$ cat src/rtl/vram_scroller.sv
// Text-screen clear/scroll engine for the 1 KB VRAM.
// Reads on port B, writes copied or fill bytes on port A.
module vram_scroller #(
   parameter int COLS = 60,
   parameter int ROWS = 17
) (
   input  logic       MEMORY_CLK,
   input  logic       rst_n,
   input  logic       cmd_valid,
   output logic       cmd_ready,
   input  logic       cmd_op,
   input  logic [7:0] cmd_fill,
   output logic       busy,
   output logic       done,
   output logic       v_cea,
   output logic [9:0] v_ada,
   output logic [7:0] v_din,
   output logic       v_ceb,
   output logic       v_oce,
   output logic [9:0] v_adb,
   input  logic [7:0] v_dout
);

   localparam int N = COLS * ROWS;

   generate
      if (N > 1024 || N < 1) begin : g_size_check
         $error("vram_scroller: COLS*ROWS must be in 1..1024");
      end
   endgenerate

   localparam logic [9:0] LAST_A = 10'(N - 1);
   localparam logic [9:0] COLS_A = 10'(COLS);

   typedef enum logic [2:0] {S_IDLE, S_CLEAR, S_COPY, S_DRAIN, S_FILL, S_DONE} state_t;

   state_t     state, state_nxt;
   logic       cea_nxt, ceb_nxt, busy_nxt, done_nxt;
   logic [9:0] ada_nxt, adb_nxt;
   logic [7:0] fill_q;
   logic       accept;

   assign accept    = cmd_valid && !busy;
   assign cmd_ready = ~busy;
   assign v_oce     = busy;
   assign v_din     = (state == S_COPY || state == S_DRAIN) ? v_dout : fill_q;

   always_comb begin
      state_nxt = state;
      cea_nxt   = 1'b0;
      ceb_nxt   = 1'b0;
      busy_nxt  = busy;
      done_nxt  = 1'b0;
      ada_nxt   = v_ada;
      adb_nxt   = v_adb;
      case (state)
         S_IDLE, S_DONE: begin
            state_nxt = S_IDLE;
            busy_nxt  = 1'b0;
            if (accept) begin
               busy_nxt = 1'b1;
               // a one-row screen has nothing to copy, so scroll degenerates to clear
               if (cmd_op && ROWS > 1) begin
                  state_nxt = S_COPY;
                  ceb_nxt   = 1'b1;
                  adb_nxt   = COLS_A;
               end else begin
                  state_nxt = S_CLEAR;
                  cea_nxt   = 1'b1;
                  ada_nxt   = '0;
               end
            end
         end
         S_CLEAR, S_FILL: begin
            if (v_ada == LAST_A) begin
               state_nxt = S_DONE;
               busy_nxt  = 1'b0;
               done_nxt  = 1'b1;
            end else begin
               cea_nxt = 1'b1;
               ada_nxt = v_ada + 10'd1;
            end
         end
         S_COPY: begin
            // the byte read this cycle lands one row up on the next cycle
            cea_nxt = 1'b1;
            ada_nxt = v_adb - COLS_A;
            if (v_adb == LAST_A) begin
               state_nxt = S_DRAIN;
            end else begin
               ceb_nxt = 1'b1;
               adb_nxt = v_adb + 10'd1;
            end
         end
         S_DRAIN: begin
            state_nxt = S_FILL;
            cea_nxt   = 1'b1;
            ada_nxt   = v_ada + 10'd1;
         end
         default: begin
            state_nxt = S_IDLE;
            busy_nxt  = 1'b0;
         end
      endcase
   end

   always_ff @(posedge MEMORY_CLK or negedge rst_n) begin
      if (!rst_n) begin
         state <= S_IDLE;
         v_cea <= 1'b0;
         v_ceb <= 1'b0;
         v_ada <= '0;
         v_adb <= '0;
         busy  <= 1'b0;
         done  <= 1'b0;
      end else begin
         state <= state_nxt;
         v_cea <= cea_nxt;
         v_ceb <= ceb_nxt;
         v_ada <= ada_nxt;
         v_adb <= adb_nxt;
         busy  <= busy_nxt;
         done  <= done_nxt;
      end
   end

   always_ff @(posedge MEMORY_CLK) begin
      if (accept) fill_q <= cmd_fill;
   end

endmodule
$ cat config.mk
export PLATFORM = ihp-sg13g2
export DESIGN_NAME = vram_scroller
export DESIGN_NICKNAME = d
export VERILOG_FILES = /design/src/rtl/vram_scroller.sv
export SDC_FILE = /design/constraint.sdc
export NUM_CORES = 1
export LEC_CHECK = 0
export ABC_AREA = 1
export ABC_CLOCK_PERIOD_IN_PS = 960
export BUFFER_PORTS_ARGS = -buffer_cell sg13g2_buf_4
export CELL_PAD_IN_SITES_DETAIL_PLACEMENT = 0
export CELL_PAD_IN_SITES_GLOBAL_PLACEMENT = 1
export CORE_MARGIN = 24
export CORE_UTILIZATION = 38
export CTS_BUF_LIST = sg13g2_buf_16
export CTS_CLUSTER_DIAMETER = 50
export DETAILED_ROUTE_END_ITERATION = 10
export PLACE_DENSITY = 0.79
export SYNTH_ARGS = -nofsm -noshare
export SYNTH_HDL_FRONTEND = slang
export SYNTH_SLANG_ARGS = --single-unit
$ cat constraint.sdc
create_clock -name MEMORY_CLK -period 0.96 [get_ports MEMORY_CLK]
set_input_delay 0.048 -clock MEMORY_CLK [delete_from_list [all_inputs] [get_ports MEMORY_CLK]]
set_output_delay 0.048 -clock MEMORY_CLK [all_outputs]
set_load 0.05 [all_outputs]
==> Flow_metrics.wiki, run 1 <==
{| class="wikitable"
! Metric !! Value
|-
| DRC Markers || 0
|-
| Netlist area before placement || 3538 um2
|-
| Setup TNS || -1992 ps
|-
| Achievable clock frequency || 941.8 MHz
|-
| Routed length on Metal2 || 4.875 mm
|-
| Worst Path Class, Setup || reg2reg
|-
| Leading cell type in the layout, fill and taps excluded || sg13g2_buf_1
|-
| Global placer's final weighted congestion || 0.5079
|-
| Most frequent cells in the layout || 81 x sg13g2_buf_1, 52 x sg13g2_buf_4, 24 x sg13g2_inv_1, 24 x sg13g2_nand2_1, 23 x sg13g2_dfrbpq_2
|-
| Average size of a mapped cell || 15.38 um2
|-
| Clock tree buffer depth || 2
|-
| Type of the most critical hold path || in2reg
|-
| Sequential cell area fraction in the yosys report || 0.4846
|-
| HPWL after detailed placement || 6.860 mm
|-
| RSZ-0062 raised after global routing || yes
|-
| Metal4 layer wire length in the routed design || 115 um
|-
| Violations in the final reports || negative setup slack
|-
| Initial antenna violation count || 0
|-
| Port Buffer Count || 53
|-
| Cell count of the worst hold path || 2
|-
| All-layer global routing usage || 0.05636
|-
| R2R cell count || 7
|-
| Share of cells above drive strength 1 || 0.3889
|-
| Number of max-fanout violations in the final report || 0
|-
| Arrival time of the worst setup path || 1090 ps
|-
| Final standard cell utilization of the core || 0.6638
|-
| Routed wire length || 8.588 mm
|-
| Final Max Slew Viols || 0
|-
| Share of the clock period used by the worst path after layout || 1.106
|-
| First-pass detailed-route iteration total || 4
|-
| Instance count of the mapped netlist || 230
|-
| Number of antenna diodes || 0
|-
| Remaining global-route overflow || 0
|-
| Cell types with the largest area share after synthesis || sg13g2_dfrbpq_1 48%, sg13g2_mux2_1 8.2%, sg13g2_nand2_1 7.8%
|-
| Chip Height || 144.5 um
|-
| X dimension of the die || 144.5 um
|-
| Startpoint types || register
|-
| Clock buffer count from CTS || 9
|-
| Number of clock sinks || 35
|-
| Final hold violation count || 0
|-
| Wire length of the first global-routing pass || 13.44 mm
|-
| Slew margin rel. || 0.9054
|-
| Count of max-cap constraint violations || 0
|-
| Actual slew at the worst max-slew pin || 237.3 ps
|-
| Source-to-sink clock delay at the later pin of the worst-skew pair || 160 ps
|-
| Capturing element type of the critical path || register
|-
| Clock-pin slew reported for the worst setup and hold paths after clock tree synthesis || 20 ps
|-
| Minimum clock period || 1062 ps
|-
| Library cell occupying the most area in the post-synthesis netlist || sg13g2_dfrbpq_1
|-
| Count of placed standard cells in the final layout, fillers left out || 396
|-
| Power Dens Cells || 686.5 nW/um2
|-
| H-Tree Depth || 3
|-
| Inst Count DP || 366
|-
| Worst path setup slack after routing || -101.8 ps
|-
| Fillcell total || 443
|-
| First-iteration detailed-routing DRC count || 63
|-
| CORE AREA || 8753 um2
|-
| IR drop worst, VDD || 6.133 mV
|-
| Via total after detailed routing || 1,981
|-
| Length of routed Metal3 wiring || 3.558 mm
|-
| Number of library cell types mapped by synthesis || 28
|-
| CTS tree || done
|-
| Net total in the final layout || 411
|-
| Antenna viol nets, final || 0
|-
| Highest net fanout along the worst path || 8
|-
| Floorplan row count || 24
|-
| CTS root buf || sg13g2_buf_16
|-
| Detailed-route wire length per cell || 21.69 um
|-
| Worst-case clock skew || 4.340 ps
|-
| Finish-stage setup viols || 30
|-
| Number of tap cells added at floorplan || 0
|-
| Starting utilization of the core area || 0.4042
|-
| #FFs+latches synth || 35
|-
| Number of top-level pins || 54
|-
| Static leakage || 233.4 nW
|-
| Post-synth top area share || 0.4846
|-
| Crit path required time || 980 ps
|-
| Area added between synthesis and finish || 64.21%
|-
| Routed vias/inst || 5.003
|-
| Maximum number of pins on one net before global-route repair || 9
|-
| Via count of the first global-routing pass || 2,138
|-
| Run status || complete, but fails checks
|-
| Yosys synthesis warning count || 1
|-
| Hold buffer count at CTS || 0
|-
| Die outline area || 20,880 um2
|-
| Primary flip-flop cell chosen by synthesis mapping || sg13g2_dfrbpq_1
|}
## cell usage after synthesis (all sizes together), types with 6 or more instances
cell type,count
xnor2,6
buf,6
a21oi,14
o21ai,20
dfrbpq,35
inv,28
mux2,16
nor2,16
nand3,20
nand2,41
## final timing paths
check	start	endpoint	slack [ps]
min in group asynchronous	rst_n	v_ada[8]$_DFFE_PN0P_	100
worst min-delay path	cmd_fill[2]	fill_q[2]$_DFFE_PP_	80
worst min register to register	fill_q[2]$_DFFE_PP_	fill_q[2]$_DFFE_PP_	320
max in group asynchronous	rst_n	busy$_DFFE_PN0P_	560
worst max-delay path	state[2]$_DFFE_PN0P_	v_adb[8]$_DFFE_PN0P_	-100
worst max register to register	state[2]$_DFFE_PN0P_	v_adb[8]$_DFFE_PN0P_	-100
## registers in the layout (all words and copies together) (netlist names)
name	flops
state	3
v_cea	1
busy	1
done	1
fill_q	8
v_adb	10
v_ceb	1
v_ada	10
## area by class of cell
type,count,area [um2],area share
sequential,35,1756,0.3023
multi-input combinational,160,1755,0.3020
timing repair buffer,149,1611,0.2773
clock inverter,7,38.10,0.006558
tie,8,58.06,0.009994
inverter,28,183.3,0.03154
clock buffer,9,408.2,0.07027
## timing repair
action | 4_1_cts | 5_1_grt
setup endpoints to repair | 34 | 35
cloned | 0 | 0
gates resized for setup | 28 | 26
setup buffers | 6 | 11
pin swaps | 10 | 20
## per-layer routing
layer,GRT usage,share of wire
Metal5,0,0.0045
Metal4,0,0.013
Metal3,0.08795,0.41
Metal2,0.1439,0.57
## worst max-delay path, stage by stage, from the launching register on
cell and delay (ps):
sg13g2_dfrbpq_2 180, sg13g2_xnor2_1 130, sg13g2_nand3_1 140, sg13g2_nand2b_1 140, sg13g2_nand2_2 90, sg13g2_buf_2 100
sg13g2_nand3_1 80, sg13g2_o21ai_1 50
## logic make-up (layout without fill, tap and decap cells)
logic type,count (synthesis),after routing,share of synthesized area
buffers and inverters,34,193,0.06308
xor gates and xnor gates,7,7,0.02872
DFF,35,35,0.4846
and+or+nand+nor,99,99,0.2400
muxes,16,16,0.08205
other,1,8,0.002051
AOI/OAI and AO/OA,38,38,0.09945
## power breakdown
part / total [mW] / internal (mW) / switching (mW)
sequential: 1.94 / 1.94 / 0.00504
clock: 1.91 / 1.38 / 0.527
combinational: 0.136 / 0.0733 / 0.0631
total: 3.99 / 3.39 / 0.595
## stage by stage
step           instance area [um2]  hold slack, ps  total power, mW  worst slack [ps]
2_1_floorplan                 3669           145.0            2.005            -179.5
3_3_place_gp                  5002           243.0            2.086            -132.5
3_5_place_dp                  5002           243.3            2.090            -186.1
4_1_cts                       5607           60.69            4.018            -117.7
5_1_grt                       5810           55.48            4.098            -223.6
6_report                      5810           78.73            3.988            -101.8
No activity file was read; power rests on OpenSTA's default activity.
==> run 2: changes to the inputs <==
--- a/config.mk
+++ b/config.mk
@@ -16,6 +16,7 @@
 export CTS_CLUSTER_DIAMETER = 50
 export DETAILED_ROUTE_END_ITERATION = 10
 export PLACE_DENSITY = 0.79
+export RECOVER_POWER = 25
 export SYNTH_ARGS = -nofsm -noshare
 export SYNTH_HDL_FRONTEND = slang
 export SYNTH_SLANG_ARGS = --single-unit
==> run 2 against run 1 <==
  * The run still ends with negative setup slack unresolved
  * Sequential share of layout area about the same
  * Combinational power about the same
  * Utilization decreased by 0.083 points
  * Largest power group unchanged
==> Flow_metrics.wiki, run 2 (same netlist as run 1, synthesis figures left out) <==
{| class="wikitable"
! Metric !! Value
|-
| Run status || complete, but fails checks
|-
| Violations in the final reports || negative setup slack
|-
| First-iteration detailed-routing DRC count || 65
|-
| Switching power total || 595.5 uW
|-
| CTS root buf || sg13g2_buf_16
|-
| Worst Path Class, Setup || reg2reg
|-
| Final hold violation count || 0
|-
| Via total after detailed routing || 1,984
|-
| Power Dens Cells || 687.1 nW/um2
|-
| Number of tap cells added at floorplan || 0
|-
| Top cell family by delay on the critical path || simple AND/OR/NAND/NOR gates
|-
| Initial antenna violation count || 0
|-
| Achievable clock frequency || 941.8 MHz
|-
| Chip Height || 144.5 um
|-
| Remaining global-route overflow || 0
|-
| Crit path buf inv count || 1
|-
| Via count of the first global-routing pass || 2,138
|-
| Slew margin rel. || 0.9053
|-
| Maximum number of pins on one net before global-route repair || 9
|-
| Capturing element type of the critical path || register
|-
| Routed vias/inst || 5.010
|-
| Clock group share of total power || 0.479
|-
| Internal power || 3.391 mW
|-
| Sequential cell fraction of total power || 0.487
|-
| Standard cell with the maximum stage delay on the critical path || sg13g2_dfrbpq_2
|-
| Minimum clock period || 1062 ps
|-
| Worst-case clock skew || 4.341 ps
|-
| Final Cell Area || 5802 um2
|-
| Net total in the final layout || 411
|-
| Fraction of power spent switching nets || 0.1494
|-
| Final Max Slew Viols || 0
|-
| Static leakage || 233.6 nW
|-
| Number of antenna diodes || 0
|-
| Number of top-level pins || 54
|-
| Highest net fanout along the worst path || 8
|-
| Inst Count DP || 366
|-
| Global placer's final weighted congestion || 0.5079
|-
| Share of the clock period used by the worst path after layout || 1.106
|-
| Cell repeated most along the worst path || sg13g2_nand3_1
|-
| Hold buffer count at CTS || 0
|-
| Source-to-sink clock delay at the later pin of the worst-skew pair || 160 ps
|-
| Setup TNS || -1992 ps
|-
| RSZ-0062 raised after global routing || yes
|-
| Worst path setup slack after routing || -101.8 ps
|-
| Actual slew at the worst max-slew pin || 237.5 ps
|-
| Routed wire length || 8.590 mm
|-
| Area added between synthesis and finish || 64.00%
|-
| Count of placed standard cells in the final layout, fillers left out || 396
|-
| Leading cell type in the layout, fill and taps excluded || sg13g2_buf_1
|-
| Finish-stage setup viols || 30
|-
| Crit path required time || 980 ps
|-
| First-pass detailed-route iteration total || 4
|-
| Detailed-route wire length per cell || 21.69 um
|-
| HPWL after detailed placement || 6.860 mm
|-
| Total placed instance area || 5002 um2
|-
| Reg-to-reg critical path startpoint || state[2]$_DFFE_PN0P_
|-
| Wire length of the first global-routing pass || 13.44 mm
|-
| Antenna viol nets, final || 0
|-
| Count of max-cap constraint violations || 0
|-
| Beginning of the worst hold path || cmd_fill[2]
|-
| Type of the most critical hold path || in2reg
|-
| Clock buffer count from CTS || 9
|-
| Biggest regs || v_ada (10), v_adb (10), fill_q (8)
|-
| Sequence of cells on the critical path || xnor2_1 -> nand3_1 -> nand2b_1 -> nand2_2 -> buf_2 -> nand3_1 -> o21ai_1
|-
| X dimension of the die || 144.5 um
|-
| Number of clock sinks || 35
|-
| Port Buffer Count || 53
|-
| Share of cells above drive strength 1 || 0.3864
|-
| CORE AREA || 8753 um2
|-
| H-Tree Depth || 3
|-
| Clock-pin slew reported for the worst setup and hold paths after clock tree synthesis || 20 ps
|-
| Number of max-fanout violations in the final report || 0
|-
| Combinational fraction of design power || 0.034
|-
| IR drop worst, VDD || 6.131 mV
|-
| Critical path startpoint || state[2]$_DFFE_PN0P_
|-
| Die outline area || 20,880 um2
|-
| Most frequent cells in the layout || 82 x sg13g2_buf_1, 51 x sg13g2_buf_4, 24 x sg13g2_inv_1, 24 x sg13g2_nand2_1, 23 x sg13g2_dfrbpq_2
|-
| All-layer global routing usage || 0.05636
|-
| Worst path max stage delay || 180 ps
|-
| Starting utilization of the core area || 0.4042
|-
| Floorplan row count || 24
|-
| Final standard cell utilization of the core || 0.6629
|-
| CTS tree || done
|-
| DRC Markers || 0
|-
| Clock tree buffer depth || 2
|-
| Startpoint types || register
|-
| Arrival time of the worst setup path || 1090 ps
|}
run 2: cell type report:
| type | count | area (um2) |
|---|---|---|
| clock buffers | 9 | 408.2 |
| clock inverters | 7 | 38.10 |
| fillers | 444 | 2950 |
| inverters | 28 | 183.3 |
| multi-input cells | 160 | 1755 |
| flip-flops and latches | 35 | 1756 |
| tie cells | 8 | 58.06 |
| repair buffers | 149 | 1604 |
run 2: worst paths after layout:
kind | slack [ps] | cells after the start | endpoint
worst max-delay path | -100 | 7 | v_adb[8]$_DFFE_PN0P_
worst min-delay path | 80 | 2 | fill_q[2]$_DFFE_PP_
worst max register to register | -100 | 7 | v_adb[8]$_DFFE_PN0P_
worst min register to register | 320 | 1 | fill_q[2]$_DFFE_PP_
max in group asynchronous | 440 | 2 | busy$_DFFE_PN0P_
min in group asynchronous | 210 | 1 | v_ada[8]$_DFFE_PN0P_
run 2: what timing repair did:
item / in CTS / in global routing
gates resized for setup: 28 / 26
pin swaps: 10 / 20
setup buffers: 6 / 11
endpoints found under the setup margin: 34 / 35
run 2: metrics by stage:
step           hold slack, ps  worst slack [ps]  total power, mW
2_1_floorplan           145.0            -179.5            2.005
3_3_place_gp            243.0            -132.5            2.086
3_5_place_dp            243.3            -186.1            2.090
4_1_cts                 60.69            -117.7            4.018
5_1_grt                 55.48            -223.6            4.097
6_report                78.73            -101.8            3.987
run 2: power groups by stage:
| stage | logic, mW | registers [mW] | clock network [mW] |
|---|---|---|---|
| 2_1_floorplan | 0.0503 | 1.96 | 0 |
| 3_3_place_gp | 0.131 | 1.96 | 0 |
| 6_report | 0.135 | 1.94 | 1.91 |
| 4_1_cts | 0.136 | 1.94 | 1.94 |
| 3_5_place_dp | 0.133 | 1.96 | 0 |
| 5_1_grt | 0.145 | 1.94 | 2.01 |
run 2: layer usage:
metal,global-route usage,part of all wire,wire (um),up-vias
Metal1,-,-,-,1118
Metal2,0.1439,0.57,4877,833
Metal3,0.08795,0.41,3557,30
Metal4,0,0.013,115,3
Metal5,0,0.0045,39,-
